**config.mk**
```make
export PLATFORM = asap7
export DESIGN_NAME = freq_measure
export DESIGN_NICKNAME = d
export VERILOG_FILES = /design/src/rtl/freq_pkg.sv /design/src/rtl/sync_edge_detect.sv /design/src/rtl/freq_measure.sv
export SDC_FILE = /design/constraint.sdc
export NUM_CORES = 1
export LEC_CHECK = 0
export ABC_CLOCK_PERIOD_IN_PS = 935
export BUFFER_PORTS_ARGS = -buffer_cell BUFx4_ASAP7_75t_R
export CAP_MARGIN = 20
export CORE_MARGIN = 1.2
export CORE_UTILIZATION = 35
export CORNER = BC
export CTS_BUF_LIST = BUFx4_ASAP7_75t_R BUFx8_ASAP7_75t_R
export DETAILED_ROUTE_END_ITERATION = 8
export MAX_ROUTING_LAYER = M5
export SYNTH_ARGS = -nofsm -noshare
export SYNTH_HDL_FRONTEND = slang
export SYNTH_HIERARCHICAL = 1
export SYNTH_MINIMUM_KEEP_SIZE = 0
export SYNTH_SLANG_ARGS = --single-unit
export TNS_END_PERCENT = 10
```
**constraint.sdc**
```tcl
# times in ps, capacitances in fF
create_clock -name Clk -period 935 [get_ports Clk]
set_input_delay 46.75 -clock Clk [delete_from_list [all_inputs] [get_ports Clk]]
set_output_delay 46.75 -clock Clk [all_outputs]
set_load 0.5 [all_outputs]
```
**src/rtl/freq_pkg.sv**
```systemverilog
// Shared types and helpers for the frequency/period measurement block.
//   state_t   : measurement FSM encoding (IDLE / ARM / MEAS)
//   CNT_W_DEF : default counter width
//   sat_inc   : increment that sticks at the all-ones value of a given width
package freq_pkg;

  localparam int unsigned CNT_W_DEF = 32;
  localparam int unsigned SAT_W     = 64;

  typedef enum logic [1:0] {
    ST_IDLE = 2'd0,
    ST_ARM  = 2'd1,
    ST_MEAS = 2'd2
  } state_t;

  // Saturating increment for counters up to SAT_W bits wide; w is the live width.
  function automatic logic [SAT_W-1:0] sat_inc(input logic [SAT_W-1:0] v,
                                               input int unsigned       w);
    logic [SAT_W-1:0] max_v;
    max_v = (w >= SAT_W) ? {SAT_W{1'b1}} : ((SAT_W'(1) << w) - SAT_W'(1));
    return (v >= max_v) ? max_v : v + SAT_W'(1);
  endfunction

endpackage

```
**src/rtl/sync_edge_detect.sv**
```systemverilog
// Multi-flop synchronizer for an asynchronous input followed by an edge detector.
//   Clk, Reset : clock, asynchronous active-high reset
//   din        : asynchronous input
//   rise_c     : one-cycle pulse on a synchronized 0->1 transition
//   fall_c     : one-cycle pulse on a synchronized 1->0 transition
module sync_edge_detect #(
  parameter int unsigned SYNC_STAGES = 2
) (
  input  logic Clk,
  input  logic Reset,
  input  logic din,
  output logic rise_c,
  output logic fall_c
);

  logic [SYNC_STAGES-1:0] sync_q;
  logic                   level_d;
  logic                   level;

  assign level = sync_q[SYNC_STAGES-1];

  // Synchronizer chain plus one delayed copy of the synchronized level.
  always_ff @(posedge Clk or posedge Reset) begin
    if (Reset) begin
      sync_q  <= '0;
      level_d <= 1'b0;
    end else begin
      sync_q  <= {sync_q[SYNC_STAGES-2:0], din};
      level_d <= level;
    end
  end

  assign rise_c = level & ~level_d;
  assign fall_c = ~level & level_d;

endmodule

```
**src/rtl/freq_measure.sv**
```systemverilog
// One-shot period / high-time measurement of an asynchronous input, in Clk cycles.
//   Clk, Reset    : clock, asynchronous active-high reset
//   SigIn         : signal under measurement (async)
//   Start         : one-cycle measurement request (ignored while Busy)
//   Din           : timeout limit value, loaded by ConfigTimeout in IDLE only
//   Busy          : measurement in progress
//   Valid         : one-cycle pulse, Period/HighTime updated
//   Timeout       : one-cycle pulse, measurement aborted (limit 0 disables)
//   Period        : Clk cycles between two consecutive rising edges
//   HighTime      : Clk cycles from the rising edge to the falling edge
module freq_measure
  import freq_pkg::*;
#(
  parameter int unsigned     CNT_W           = CNT_W_DEF,
  parameter logic [CNT_W-1:0] DEFAULT_TIMEOUT = CNT_W'(32'hFFFF),
  parameter int unsigned     SYNC_STAGES     = 2
) (
  input  logic             Clk,
  input  logic             Reset,
  input  logic             SigIn,
  input  logic             Start,
  input  logic [CNT_W-1:0] Din,
  input  logic             ConfigTimeout,
  output logic             Busy,
  output logic             Valid,
  output logic             Timeout,
  output logic [CNT_W-1:0] Period,
  output logic [CNT_W-1:0] HighTime
);

  logic rise_c, fall_c;

  sync_edge_detect #(.SYNC_STAGES(SYNC_STAGES)) u_sync (
    .Clk    (Clk),
    .Reset  (Reset),
    .din    (SigIn),
    .rise_c (rise_c),
    .fall_c (fall_c)
  );

  state_t           state_q, state_nx;
  logic [CNT_W-1:0] cnt_q, cnt_nx, wait_q, wait_nx;
  logic [CNT_W-1:0] hi_lat_q, hi_lat_nx, limit_q, limit_nx;
  logic [CNT_W-1:0] period_nx, high_nx, cnt_inc, wait_inc;
  logic             hi_seen_q, hi_seen_nx, valid_nx, timeout_nx, timeout_hit;

  // State, counters and registered outputs.
  always_ff @(posedge Clk or posedge Reset) begin
    if (Reset) begin
      state_q   <= ST_IDLE;
      cnt_q     <= '0;
      wait_q    <= '0;
      hi_lat_q  <= '0;
      hi_seen_q <= 1'b0;
      limit_q   <= DEFAULT_TIMEOUT;
      Busy      <= 1'b0;
      Valid     <= 1'b0;
      Timeout   <= 1'b0;
      Period    <= '0;
      HighTime  <= '0;
    end else begin
      state_q   <= state_nx;
      cnt_q     <= cnt_nx;
      wait_q    <= wait_nx;
      hi_lat_q  <= hi_lat_nx;
      hi_seen_q <= hi_seen_nx;
      limit_q   <= limit_nx;
      Busy      <= (state_nx != ST_IDLE);
      Valid     <= valid_nx;
      Timeout   <= timeout_nx;
      Period    <= period_nx;
      HighTime  <= high_nx;
    end
  end

  // Next-state and output logic.
  always_comb begin
    state_nx   = state_q;
    cnt_nx     = cnt_q;
    wait_nx    = wait_q;
    hi_lat_nx  = hi_lat_q;
    hi_seen_nx = hi_seen_q;
    limit_nx   = limit_q;
    period_nx  = Period;
    high_nx    = HighTime;
    valid_nx   = 1'b0;
    timeout_nx = 1'b0;

    cnt_inc  = CNT_W'(sat_inc(SAT_W'(cnt_q), CNT_W));
    wait_inc = CNT_W'(sat_inc(SAT_W'(wait_q), CNT_W));
    // wait_q holds the number of busy cycles elapsed, counting the current one.
    timeout_hit = (limit_q != '0) && (wait_q >= limit_q);

    case (state_q)
      ST_IDLE: begin
        if (ConfigTimeout) limit_nx = Din;
        if (Start) begin
          state_nx = ST_ARM;
          wait_nx  = CNT_W'(1);
        end
      end
      ST_ARM: begin
        wait_nx = wait_inc;
        if (timeout_hit) begin
          state_nx   = ST_IDLE;
          timeout_nx = 1'b1;
        end else if (rise_c) begin
          state_nx   = ST_MEAS;
          cnt_nx     = CNT_W'(1);
          hi_seen_nx = 1'b0;
          hi_lat_nx  = '0;
        end
      end
      ST_MEAS: begin
        wait_nx = wait_inc;
        cnt_nx  = cnt_inc;
        if (fall_c && !hi_seen_q) begin
          hi_lat_nx  = cnt_q;
          hi_seen_nx = 1'b1;
        end
        // A completing rise takes priority over a simultaneous timeout.
        if (rise_c) begin
          state_nx  = ST_IDLE;
          period_nx = cnt_q;
          high_nx   = hi_seen_q ? hi_lat_q : '0;
          valid_nx  = 1'b1;
        end else if (timeout_hit) begin
          state_nx   = ST_IDLE;
          timeout_nx = 1'b1;
        end
      end
      default: state_nx = ST_IDLE;
    endcase
  end

endmodule

```
# After elaboration in Yosys (flattened, before gate mapping)
# Index checks and enable logic that the tools add are counted.
[op_classes]
add_sub_neg = 2
magnitude_cmp = 3
n_eq_ne = 6
n_mux = 27
bitwise_logic = 4
n_reduce_logical = 14
[ops]
columns = ["operator", "n"]
rows = [
  ["32-bit 2-to-1 mux", 9],
  ["32-bit case mux with 2 select lines", 3],
  ["32-bit by 1-bit adder with 32-bit output, second input constant", 2],
  ["32-bit greater-or-equal comparator, second input constant", 2],
  ["32-bit greater-or-equal comparator", 1],
  ["32-bit nonzero test", 1],
  ["2-bit 2-to-1 mux", 5],
  ["2-bit != test, second input constant", 4],
  ["1-bit 2-to-1 mux", 7],
  ["2-bit case mux with 3 select lines", 1],
  ["2-bit AND reduction", 3],
  ["2-bit nonzero test", 3],
  ["1-bit case mux with 2 select lines", 2],
  ["4-bit AND reduction", 1],
  ["3-bit AND reduction", 1],
  ["1-bit AND", 2],
  ["2-bit by 1-bit == test with 1-bit output, second input constant", 1],
  ["2-bit == test, second input constant", 1],
  ["1-bit logical AND", 2],
  ["2-bit zero test", 1],
  ["1-bit inverter", 2],
  ["2-bit OR reduction", 1],
  ["1-bit zero test", 1],
]
[totals]
ff_bits = 201
input_bits = 37
output_inout_bits = 67

# Depth between registers and ports, before layout
# Gate-level depths: netlist of the first run.
[depth]
depth_word = 6
ltp_mapped = 10
mapped_depth_nobuf = 7

# Cells and area by module
# The synthesis of the first run kept the hierarchy.
[by_module_without_submodules]
columns = ["mod", "n_inst", "cells_each", "area_each_um2", "seq_area_each_um2"]
rows = [
  ["freq_measure", 1, 993, 150.043, 75.058],
  ["sync_edge_detect", 1, 9, 1.589, 1.137],
]

# Worst setup path after synthesis of the first run
# Ideal clock, no wire load.
[synth_path]
path_kind = "register -> register"
from = "reg cnt_q[2]"
to = "reg cnt_q[30]"
setup_time_ps = 5.9
t_arrival_ps = 308.7
required_ps = 929.1
path_slack_ps = 620.4
path_stages_with_launch = 8
n_path_buf = 0
path_cell_list = "DFFASRHQNx1 OR5x1 OR5x1 OR3x2 OR5x1 OR5x1 OR3x1 OA211x2"
[synth_between]
elab_chain_len = 3
word_cells_on_any_way = 4
cone_classes = "add/sub: 1; order compare: 1; mux: 2"
[synth_lines]
columns = ["element", "line_no", "rtl"]
rows = [
  ["start: declaration", "freq_measure.sv:42", "logic [CNT_W-1:0] cnt_q, cnt_nx, wait_q, wait_nx;"],
  ["start signal: assignment", "freq_measure.sv:63", "cnt_q <= cnt_nx;"],
  ["32-bit by 1-bit adder with 32-bit output or 32-bit greater-or-equal comparator (tied branches)", "freq_pkg.sv:21", "return (v >= max_v) ? max_v : v + SAT_W'(1);"],
  ["32-bit 2-to-1 mux (*)", "freq_pkg.sv:21", ""],
  ["32-bit case mux with 2 select lines (*)", "freq_measure.sv:94", "case (state_q)"],
]
# Every way passes the cells marked *; elsewhere a longest branch is shown, timed or not.
# A chain may end at the register's enable or synchronous reset.

# Worst setup path after layout of the first run
[layout_path]
from = "reg u_sync.sync_q[1]"
to = "reg Period[17]"
[layout_between]
elab_chain_len = 2
[layout_lines]
columns = ["element", "line_no", "rtl"]
rows = [
  ["start: declaration", "sync_edge_detect.sv:16", "logic [SYNC_STAGES-1:0] sync_q;"],
  ["start signal: assignment", "sync_edge_detect.sv:28", "sync_q <= {sync_q[SYNC_STAGES-2:0], din};"],
  ["1-bit AND", "sync_edge_detect.sv:33", "assign rise_c = level & ~level_d;"],
  ["named net rise_c", "freq_measure.sv:31", "logic rise_c, fall_c;"],
  ["2-bit AND reduction (no source line)", "-", ""],
  ["end signal: assignment", "freq_measure.sv:71", "Period <= period_nx;"],
  ["end: declaration", "freq_measure.sv:27", "output logic [CNT_W-1:0] Period,"],
]
# The timed path passes the listed nets, and every way through them passes these cells.

==> results.json, run 1 <==
{
  "netlist_instances": 1002,
  "io_buffer_count": 103,
  "postCtsSetupBuffers": 0,
  "power-per-cell-area_nw_per_um2": 5690,
  "m2_length_um": 1220,
  "layout_worst_path_cycle_share": 0.444,
  "synth_sequential_area_ratio": 0.503,
  "worst_path_dominant_cell_family": "buffers and inverters",
  "rsz0062_at_grt": "no",
  "syn_area_um2": 152,
  "worst_setup_path_start_kind": "flop",
  "tritoncts": "built",
  "remaining_drc_errors": 0,
  "finalSetupViolCount": 0,
  "cts_hold_bufs": 57,
  "drv.max_cap_violation_count": 0,
  "global_placer_s_final_weighted_congestion": 0.594,
  "path_clk_slew_ps": 12,
  "end_kind": "flop",
  "detailroute.via_count": 10500,
  "antenna_left": 0,
  "final_util": 0.431,
  "clock_tree.root_cell": "BUFx4",
  "avgViaCountPerCell": 6.93,
  "clock_network_latency_to_the_later_pin_of_the_worst_skew_pair_ps": 76,
  "synthesis.area_per_instance_um2": 0.151,
  "wl_per_cell_um": 2.17,
  "synth_flop_cell": "DFFASRHQNx1",
  "hpwlAfterDp_um": 2250,
  "path_cells": "INVx4, AND2x4, INVx1, OR3x1, INVx2, BUFx3, NAND2x1, OA21x2",
  "fp.coreArea_um2": 426,
  "final.setup_skew_ps": 7.08,
  "post_cts_resized": 0,
  "max_freq_ghz": 2.41,
  "period_needed_ps": 415,
  "yosys_warnings": 33,
  "result_of_the_run": "complete, no violations",
  "drt-pass1-iter-count": 4,
  "area_growth_syn_to_layout_pct": 21.1,
  "design.portCount": 104,
  "m3WireLength_um": 1750,
  "grt_util_all_layers": 0.0943,
  "layout-drive-gt1-share": 0.327,
  "ys_ff_latch": 201,
  "fp.dieArea_um2": 539,
  "ir_worst_vdd_v": 0.00178,
  "wl_um": 3290,
  "start_util": 0.356,
  "clock_tree.htree_level_count": 1,
  "detail_route.iter0.violations": 245,
  "die_x_um": 23.2,
  "dieHeight_um": 23.2,
  "timing_max_transition_violations_final": 0,
  "grt_pass1_wl_um": 5120,
  "worstSetupPathType": "flop to flop",
  "worst_ep_required_time_ps": 994,
  "relSlewSlack": 0.291,
  "cp.buffers_inverters": 4,
  "totalNegativeSetupSlack_ps": 0,
  "final_hold_violations": 0,
  "numCtsBuffers": 25,
  "first_global_vias": 9660,
  "cell_rows": 76,
  "n_antenna_cell": 0,
  "timing.hold.worst.class": "primary input to async pin",
  "cpPeakStageDelay_ps": 104,
  "clock_sink_count": 201,
  "timing.critical_path.arrival_ps": 474,
  "finish.net_count": 1379,
  "m4_length_um": 213,
  "overflow": 0,
  "worst_pin_slew_ps": 227,
  "async_reset_ff_frac": 1.00,
  "ys_types": 42,
  "critPathMaxFanout": 56,
  "pin_count_of_the_biggest_net_entering_global_routing": 72,
  "p_leak_uw": 0.0887,
  "slowest_library_cell_on_the_worst_path": "INVx2",
  "cts_buffer_depth": 3
}
==> logic make-up after synthesis <==
kind of cell             share of synthesized area
AO/OA/AOI/OAI                                0.224
XOR/XNOR                                    0.0264
adder cells (fa/ha/maj)                    0.00260
buffers and inverters                       0.0687
flip-flops                                   0.503
other                                     0.000577
AND/OR/NAND/NOR                              0.175
==> tightest hold or removal path, cell delays in order <==
cell and delay [ps]:
BUFx2 11, BUFx4 17, BUFx2 15, INVx1 13
==> registers in the layout, summed over array words and instances (netlist names) <==
name and cells:
cnt_q 32, hi_lat_q 32, limit_q 32, u_sync/sync_q 2, Period 32, HighTime 32
Timeout 1, Valid 1, u_sync/level_d 1, hi_seen_q 1, state_q 2, Busy 1
wait_q 32
==> report_power, final <==
group / switching [µW] / total, µW / internal [µW]
clock: 124 / 312 / 188
combinational: 167 / 350 / 183
sequential: 64.0 / 382 / 318
==> metrics by stage <==
stage	setup WS, ps	instance area [µm²]	instances	hold WS (ps)	power [µW]
2_1_floorplan	358	160	1201	30.8	659
3_3_place_gp	516	171	1395	35.9	730
3_5_place_dp	512	171	1396	35.5	732
4_1_cts	510	183	1499	0.0101	1050
5_1_grt	490	184	1513	0.400	1080
6_report	520	184	1513	5.80	1040
==> layer usage <==
metal  global-route usage  up-vias  share of wire
M7                      -        -              0
M6                      -        0              0
M5                 0.0157        0          0.030
M4                 0.0145      101          0.065
M3                  0.161      461           0.53
M2                  0.159     5996           0.37
M1                      -     3926              -
==> cell usage after synthesis (16+ instances only) <==
master	number	area (µm²)
OAI22x1	28	4.08
NOR2x1	20	1.75
INVx1	121	5.29
OA211x2	48	5.60
DFFASRHQNx1	201	76.2
AO21x1	24	2.10
BUFx2	65	4.74
NAND2x1	77	6.74
OR2x2	43	3.76
OR4x1	16	1.63
OR3x1	83	7.26
XNOR2x2	24	3.85
OA21x2	74	7.55
OAI21x1	76	8.86
==> worst paths after layout <==
path	depth (start not counted)	endpoint	startpoint	slack [ps]
max in group asynchronous	6	cnt_q[28]	Reset	763
min in group Clk	3	limit_q[9]	ConfigTimeout	7
hold / removal	4	u_sync/sync_q[0]	Reset	6
hold reg to reg	1	u_sync/sync_q[1]	u_sync/sync_q[0]	33
setup reg to reg	8	Period[17]	u_sync/sync_q[1]	520
setup / recovery	8	Period[17]	u_sync/sync_q[1]	520
==> cells in the final DEF (no fill, tap or decap), types with 2 or more instances in the layout <==
cell and n:
NOR2x1 20, BUFx8 35, OR4x1 16, INVx1 119, MAJx2 3, AO221x1 3, AOI211x1 2, AOI22x1 4
BUFx4 110, INVx2 3, XNOR2x2 24, AOI21x1 2, BUFx2 71, OAI22x1 28, AND2x2 9, OR5x1 9
AO32x1 4, INVx4 2, OAI21x1 76, AND5x1 5, AND4x1 12, AND3x1 15, BUFx3 7, NAND2x1 77
OA21x2 74, AO21x1 24, OA211x2 48, OR2x2 43, AO22x1 13, DFFASRHQNx1 201, OA22x2 4, OR3x1 83
TIEHIx1 201
==> cell type report <==
| type | instances | area (µm²) |
|---|---|---|
| fill | 2097 | 242 |
| sequential | 201 | 76.2 |
| multi-input combinational | 609 | 64.9 |
| timing repair buffer | 182 | 16.6 |
| tie | 201 | 8.79 |
| clock buffer | 42 | 6.84 |
| inverter | 122 | 5.42 |
| tap | 152 | 4.43 |
| clock inverter | 4 | 0.321 |
Note: power is estimated with default switching activity, not from simulation.
==> run 2, diff against run 1 <==
- ABC_AREA: not set -> 1
- ABC_CLOCK_PERIOD_IN_PS: 935 -> 340
- clock period: 935 -> 340 ps (I/O delays scaled with it)
==> results.json, run 2 <==
{
  "p_leak_uw": 0.106,
  "clock_network_latency_to_the_later_pin_of_the_worst_skew_pair_ps": 65,
  "clock_tree.htree_level_count": 1,
  "final_hold_violations": 0,
  "multiInputGateArea_um2": 78.8,
  "power-per-cell-area_nw_per_um2": 13000,
  "detailroute.via_count": 11300,
  "fin_worst_hold_slack_ps": 4.79,
  "worst_setup_path_start_kind": "flop",
  "pin_count_of_the_biggest_net_entering_global_routing": 87,
  "ff_latch_area_um2": 76.2,
  "timing_max_transition_violations_final": 0,
  "ir_worst_vdd_v": 0.00534,
  "tritoncts": "built",
  "most-common-layout-cells": "201 x DFFASRHQNx1, 201 x TIEHIx1, 198 x INVx1",
  "timing.critical_path.arrival_ps": 359,
  "grt_pass1_wl_um": 5560,
  "end_kind": "flop",
  "fillCellCount": 2420,
  "n_antenna_cell": 0,
  "drt-pass1-iter-count": 4,
  "timing.hold.worst.class": "primary input to flop",
  "critPathCapture": "wait_q[4]",
  "rr_worst_depth": 10,
  "design.portCount": 104,
  "worst-r2r-setup-slack_ps": 36,
  "die_x_um": 24.4,
  "result_of_the_run": "complete, no violations",
  "final.setup_skew_ps": 4.98,
  "synth_largest_type_area_fraction": 0.449,
  "relSlewSlack": 0.392,
  "finalInstanceArea_um2": 205,
  "global_placer_s_final_weighted_congestion": 0.615,
  "synth_sequential_area_ratio": 0.449,
  "hpwlAfterDp_um": 2490,
  "synth_top_cells_by_area": "DFFASRHQNx1 45%, OAI21x1 10%, NAND2x1 7.3%, NOR2x1 5.3%, INVx1 5.1%",
  "wl_um": 3430,
  "overflow": 0,
  "clock_tree.root_cell": "BUFx8",
  "fin_ws_ps": 35.9,
  "area_growth_syn_to_layout_pct": 20.7,
  "detailed_place.area_um2": 191,
  "postCtsSetupBuffers": 0,
  "synth_flop_cell": "DFFASRHQNx1",
  "clock_sink_count": 201,
  "io_buffer_count": 103,
  "worst_ep_required_time_ps": 395,
  "max_freq_ghz": 3.29,
  "placement.setup.worst_slack_ps": 45.0,
  "r2r-end": "wait_q[4]",
  "ys_ff_latch": 201,
  "startpoint_of_the_tightest_hold_check_path": "SigIn",
  "fp.coreArea_um2": 474,
  "yosys_warnings": 33,
  "worstSetupPathType": "flop to flop",
  "cts_buffer_depth": 3,
  "crit_start": "wait_q[1]",
  "first_global_vias": 10900,
  "netlist_instances": 1209,
  "layout_worst_path_cycle_share": 0.895,
  "remaining_drc_errors": 0,
  "avgViaCountPerCell": 6.34,
  "synth_largest_area_cell": "DFFASRHQNx1",
  "detail_route.iter0.violations": 249,
  "total_power_uw": 2670,
  "cts_hold_bufs": 106,
  "post_cts_resized": 0,
  "syn_area_um2": 170,
  "antenna_left": 0,
  "start_util": 0.358,
  "synthesis.area_per_instance_um2": 0.140,
  "critical_path.reg2reg.startpoint": "wait_q[1]",
  "wl_per_cell_um": 1.92,
  "worst_pin_slew_ps": 195,
  "ys_types": 40,
  "synth.most_common_cell": "DFFASRHQNx1",
  "rsz0062_at_grt": "no",
  "period_needed_ps": 304,
  "synth.top_cells.by_count": "201 x DFFASRHQNx1, 199 x INVx1, 147 x OAI21x1",
  "finish.net_count": 1646,
  "drv.max_cap_violation_count": 0,
  "async_reset_ff_frac": 1.00,
  "grt_util_all_layers": 0.0926,
  "numCtsBuffers": 25,
  "totalNegativeSetupSlack_ps": 0,
  "fp.dieArea_um2": 596,
  "critPathMaxFanout": 17,
  "finalSetupViolCount": 0,
  "dieHeight_um": 24.4,
  "cell_rows": 80,
  "layout-drive-gt1-share": 0.258,
  "path_clk_slew_ps": 11
}
## run 2: cell types whose count changed after synthesis, moves of 30 or more
cell,previous run,this run
NAND2x1,77,141
NOR2x1,20,103
OAI21x1,76,147
OR2x2,43,5
OR3x1,83,1
OA211x2,48,0
AO21x1,24,91
AOI21x1,2,32
AND3x1,15,49
INVx1,121,199
XOR2x2,1,51
OA21x2,74,36
## run 2: worst min path at each step
stage	endpoint	slack, ps	cells past startpoint
floorplan	u_sync/sync_q[0]	7	0
global placement	u_sync/sync_q[0]	23	1
detailed placement	u_sync/sync_q[0]	23	1
CTS	u_sync/sync_q[0]	0.7	5
global route	u_sync/sync_q[0]	2	5
finish	u_sync/sync_q[0]	5	5
## run 2: cells by family after synthesis
kind of cell             Yosys count  synth area share
other                              2          0.000516
adder cells (fa/ha/maj)            2           0.00155
AO/OA/AOI/OAI                    315             0.200
AND/OR/NAND/NOR                  363             0.202
buffers and inverters            262            0.0862
flip-flops                       201             0.449
XOR/XNOR                          64            0.0605
## run 2: metrics by stage
stage / std cells / utilization
3_3_place_gp: 1636 / 0.402
4_1_cts: 1782 / 0.432
5_1_grt: 1782 / 0.432
6_report: 1782 / 0.432
2_1_floorplan: 1408 / -
3_5_place_dp: 1636 / 0.402
## run 2: worst max-delay path: stages (launching register included)
cell	delay (ps)
DFFASRHQNx1	64
NOR2x2	21
NAND3x2	20
NOR3x2	20
NAND3x2	22
NOR3x2	23
NAND2x2	23
NOR2x2	30
BUFx6f	31
OAI21x1	14
OAI21x1	11
## run 2: layer usage
metal / wire length [µm] / vias up / GRT usage
M7: 0 / - / -
M6: 0 / 0 / -
M5: 103 / 0 / 0.0137
M4: 197 / 85 / 0.0141
M3: 1790 / 393 / 0.154
M2: 1340 / 6414 / 0.163
M1: - / 4408 / -
## run 2: area by class of cell
| class | instances | share of cell area |
|---|---|---|
| clock buffer | 39 | 0.0301 |
| clock inverter | 1 | 0.000570 |
| inverter | 204 | 0.0444 |
| multi-input combinational | 744 | 0.385 |
| sequential | 201 | 0.372 |
| tap | 160 | 0.0228 |
| tie | 201 | 0.0430 |
| timing repair buffer | 232 | 0.102 |
## run 2: power breakdown
part | switching, µW | total (µW) | internal (µW) | leakage, µW
Sequential | 164 | 900 | 736 | 0.0209
Clock | 321 | 782 | 460 | 0.00535
Combinational | 541 | 988 | 447 | 0.0801
Total | 1030 | 2670 | 1640 | 0.106
==> run 3, diff against run 2 <==
- RECOVER_POWER: not set -> 25
==> results.json, run 3 (synthesized netlist as in run 2, its figures left out) <==
{
  "result_of_the_run": "complete, no violations",
  "worst_path_dominant_cell_family": "simple AND/OR/NAND/NOR gates",
  "layout_worst_path_cycle_share": 0.895,
  "drv.max_cap_violation_count": 0,
  "critPathMaxFanout": 17,
  "area_growth_syn_to_layout_pct": 20.5,
  "post_cts_resized": 0,
  "hpwlAfterDp_um": 2490,
  "wl_um": 3430,
  "slowest_library_cell_on_the_worst_path": "DFFASRHQNx1",
  "clock_network_latency_to_the_later_pin_of_the_worst_skew_pair_ps": 65,
  "detailroute.via_count": 11300,
  "cp.buffers_inverters": 1,
  "total_power_uw": 2670,
  "numCtsBuffers": 25,
  "switching_share": 0.385,
  "placedCellCount": 1636,
  "avgViaCountPerCell": 6.34,
  "clock_tree.htree_level_count": 1,
  "final.setup_skew_ps": 4.92,
  "global_placer_s_final_weighted_congestion": 0.615,
  "worst_pin_slew_ps": 193,
  "cpPeakStageDelay_ps": 64,
  "m3WireLength_um": 1790,
  "path_cells": "NOR2x2, NAND3x2, NOR3x2, NAND3x2, NOR3x2, NAND2x2, NOR2x2, BUFx6f, OAI21x1, OAI21x1",
  "detailed_place.area_um2": 191,
  "end_kind": "flop",
  "tritoncts": "built",
  "io_buffer_count": 103,
  "power-per-cell-area_nw_per_um2": 13100,
  "detail_route.iter0.violations": 249,
  "pin_count_of_the_biggest_net_entering_global_routing": 87,
  "timing.critical_path.arrival_ps": 359,
  "ir_worst_vdd_v": 0.00534,
  "relSlewSlack": 0.396,
  "m2_length_um": 1340,
  "wl_per_cell_um": 1.93,
  "max_freq_ghz": 3.29,
  "m4_length_um": 195,
  "layout-drive-gt1-share": 0.258,
  "dieHeight_um": 24.4,
  "design.portCount": 104,
  "worst_setup_path_start_kind": "flop",
  "p_leak_uw": 0.106,
  "finish.net_count": 1646,
  "drt-pass1-iter-count": 4,
  "power.net_switching_uw": 1030,
  "overflow": 0,
  "worstSetupPathType": "flop to flop",
  "fp.coreArea_um2": 474,
  "remaining_drc_errors": 0,
  "path_clk_slew_ps": 11,
  "timing_max_transition_violations_final": 0,
  "pwr-share-comb": 0.370,
  "antenna_left": 0,
  "clock_sink_count": 201,
  "rsz0062_at_grt": "no",
  "grt_util_all_layers": 0.0926,
  "most-common-layout-cells": "201 x DFFASRHQNx1, 201 x TIEHIx1, 198 x INVx1",
  "die_x_um": 24.4,
  "finalSetupViolCount": 0,
  "cts_buffer_depth": 3,
  "grt_pass1_wl_um": 5560,
  "n_antenna_cell": 0,
  "start_util": 0.358,
  "sequentialPowerShare": 0.337,
  "period_needed_ps": 304,
  "power_frac_clock": 0.293,
  "first_global_vias": 10900,
  "cell_internal_pwr_uw": 1640,
  "clock_tree.root_cell": "BUFx8",
  "cell_rows": 80,
  "maxUsedRoutingLayer": "M5",
  "fp.dieArea_um2": 596,
  "final-instance-count-excl-fill": 1782,
  "finalInstanceArea_um2": 204,
  "final_hold_violations": 0,
  "totalNegativeSetupSlack_ps": 0,
  "timing.hold.worst.class": "primary input to flop",
  "worst_ep_required_time_ps": 395
}
[run 3: changes by cell type in the layout (fill, tap and decap cells not counted)]
cell    previous run  this run
BUFx2            106       110
BUFx6f             9         5
[run 3: power by group through the flow]
| stage | clock network [µW] | logic [µW] | registers [µW] |
|---|---|---|---|
| floorplan | 0 | 845 | 875 |
| global placement | 0 | 880 | 913 |
| detailed placement | 0 | 887 | 916 |
| CTS | 797 | 991 | 903 |
| global route | 827 | 1040 | 913 |
| finish | 781 | 986 | 900 |
[run 3: cell type report]
| type | instances | area (µm²) |
|---|---|---|
| tap | 160 | 4.67 |
| inverter | 204 | 9.08 |
| clock inverter | 1 | 0.117 |
| clock buffer | 39 | 6.17 |
| timing repair buffer | 232 | 20.5 |
| sequential | 201 | 76.2 |
| tie | 201 | 8.79 |
| fill | 2418 | 269 |
| multi-input combinational | 744 | 78.8 |
[run 3: layer usage]
| layer | up-vias | track usage |
|---|---|---|
| M4 | 85 | 0.0141 |
| M6 | 0 | - |
| M5 | 0 | 0.0137 |
| M3 | 386 | 0.154 |
| M1 | 4408 | - |
| M7 | - | - |
| M2 | 6427 | 0.163 |
[run 3: metrics by stage]
step | hold slack, ps | worst slack [ps] | util
final | 4.80 | 35.8 | 0.431
after detailed placement | 23.4 | 45.0 | 0.402
after global placement | 23.4 | 47.4 | 0.402
after floorplan | 7.03 | 54.7 | -
after global routing | 1.81 | 27.0 | 0.431
after CTS | 0.733 | 42.5 | 0.432
[run 3: what timing repair did]
action / in CTS / in global routing
setup buffers: 0 / 0
hold endpoints to repair: 60 / 0
hold buffers: 106 / 0
[run 3: worst reg2reg max path, stage by stage (launching register included)]
cell,delay [ps]
DFFASRHQNx1,64
NOR2x2,22
NAND3x2,21
NOR3x2,20
NAND3x2,23
NOR3x2,23
NAND2x2,26
NOR2x2,31
BUFx6f,36
OAI21x1,20
OAI21x1,11
[run 3: final timing paths]
| path | from | endpoint | slack (ps) | depth (start not counted) |
|---|---|---|---|---|
| max in group asynchronous | Reset | Period[11] | 205 | 5 |
| worst min-delay path | SigIn | u_sync/sync_q[0] | 5 | 5 |
| min in group asynchronous | Reset | u_sync/sync_q[0] | 6 | 6 |
| worst min register to register | u_sync/sync_q[0] | u_sync/sync_q[1] | 35 | 1 |
| worst max-delay path | wait_q[1] | wait_q[4] | 36 | 10 |
| worst max register to register | wait_q[1] | wait_q[4] | 36 | 10 |
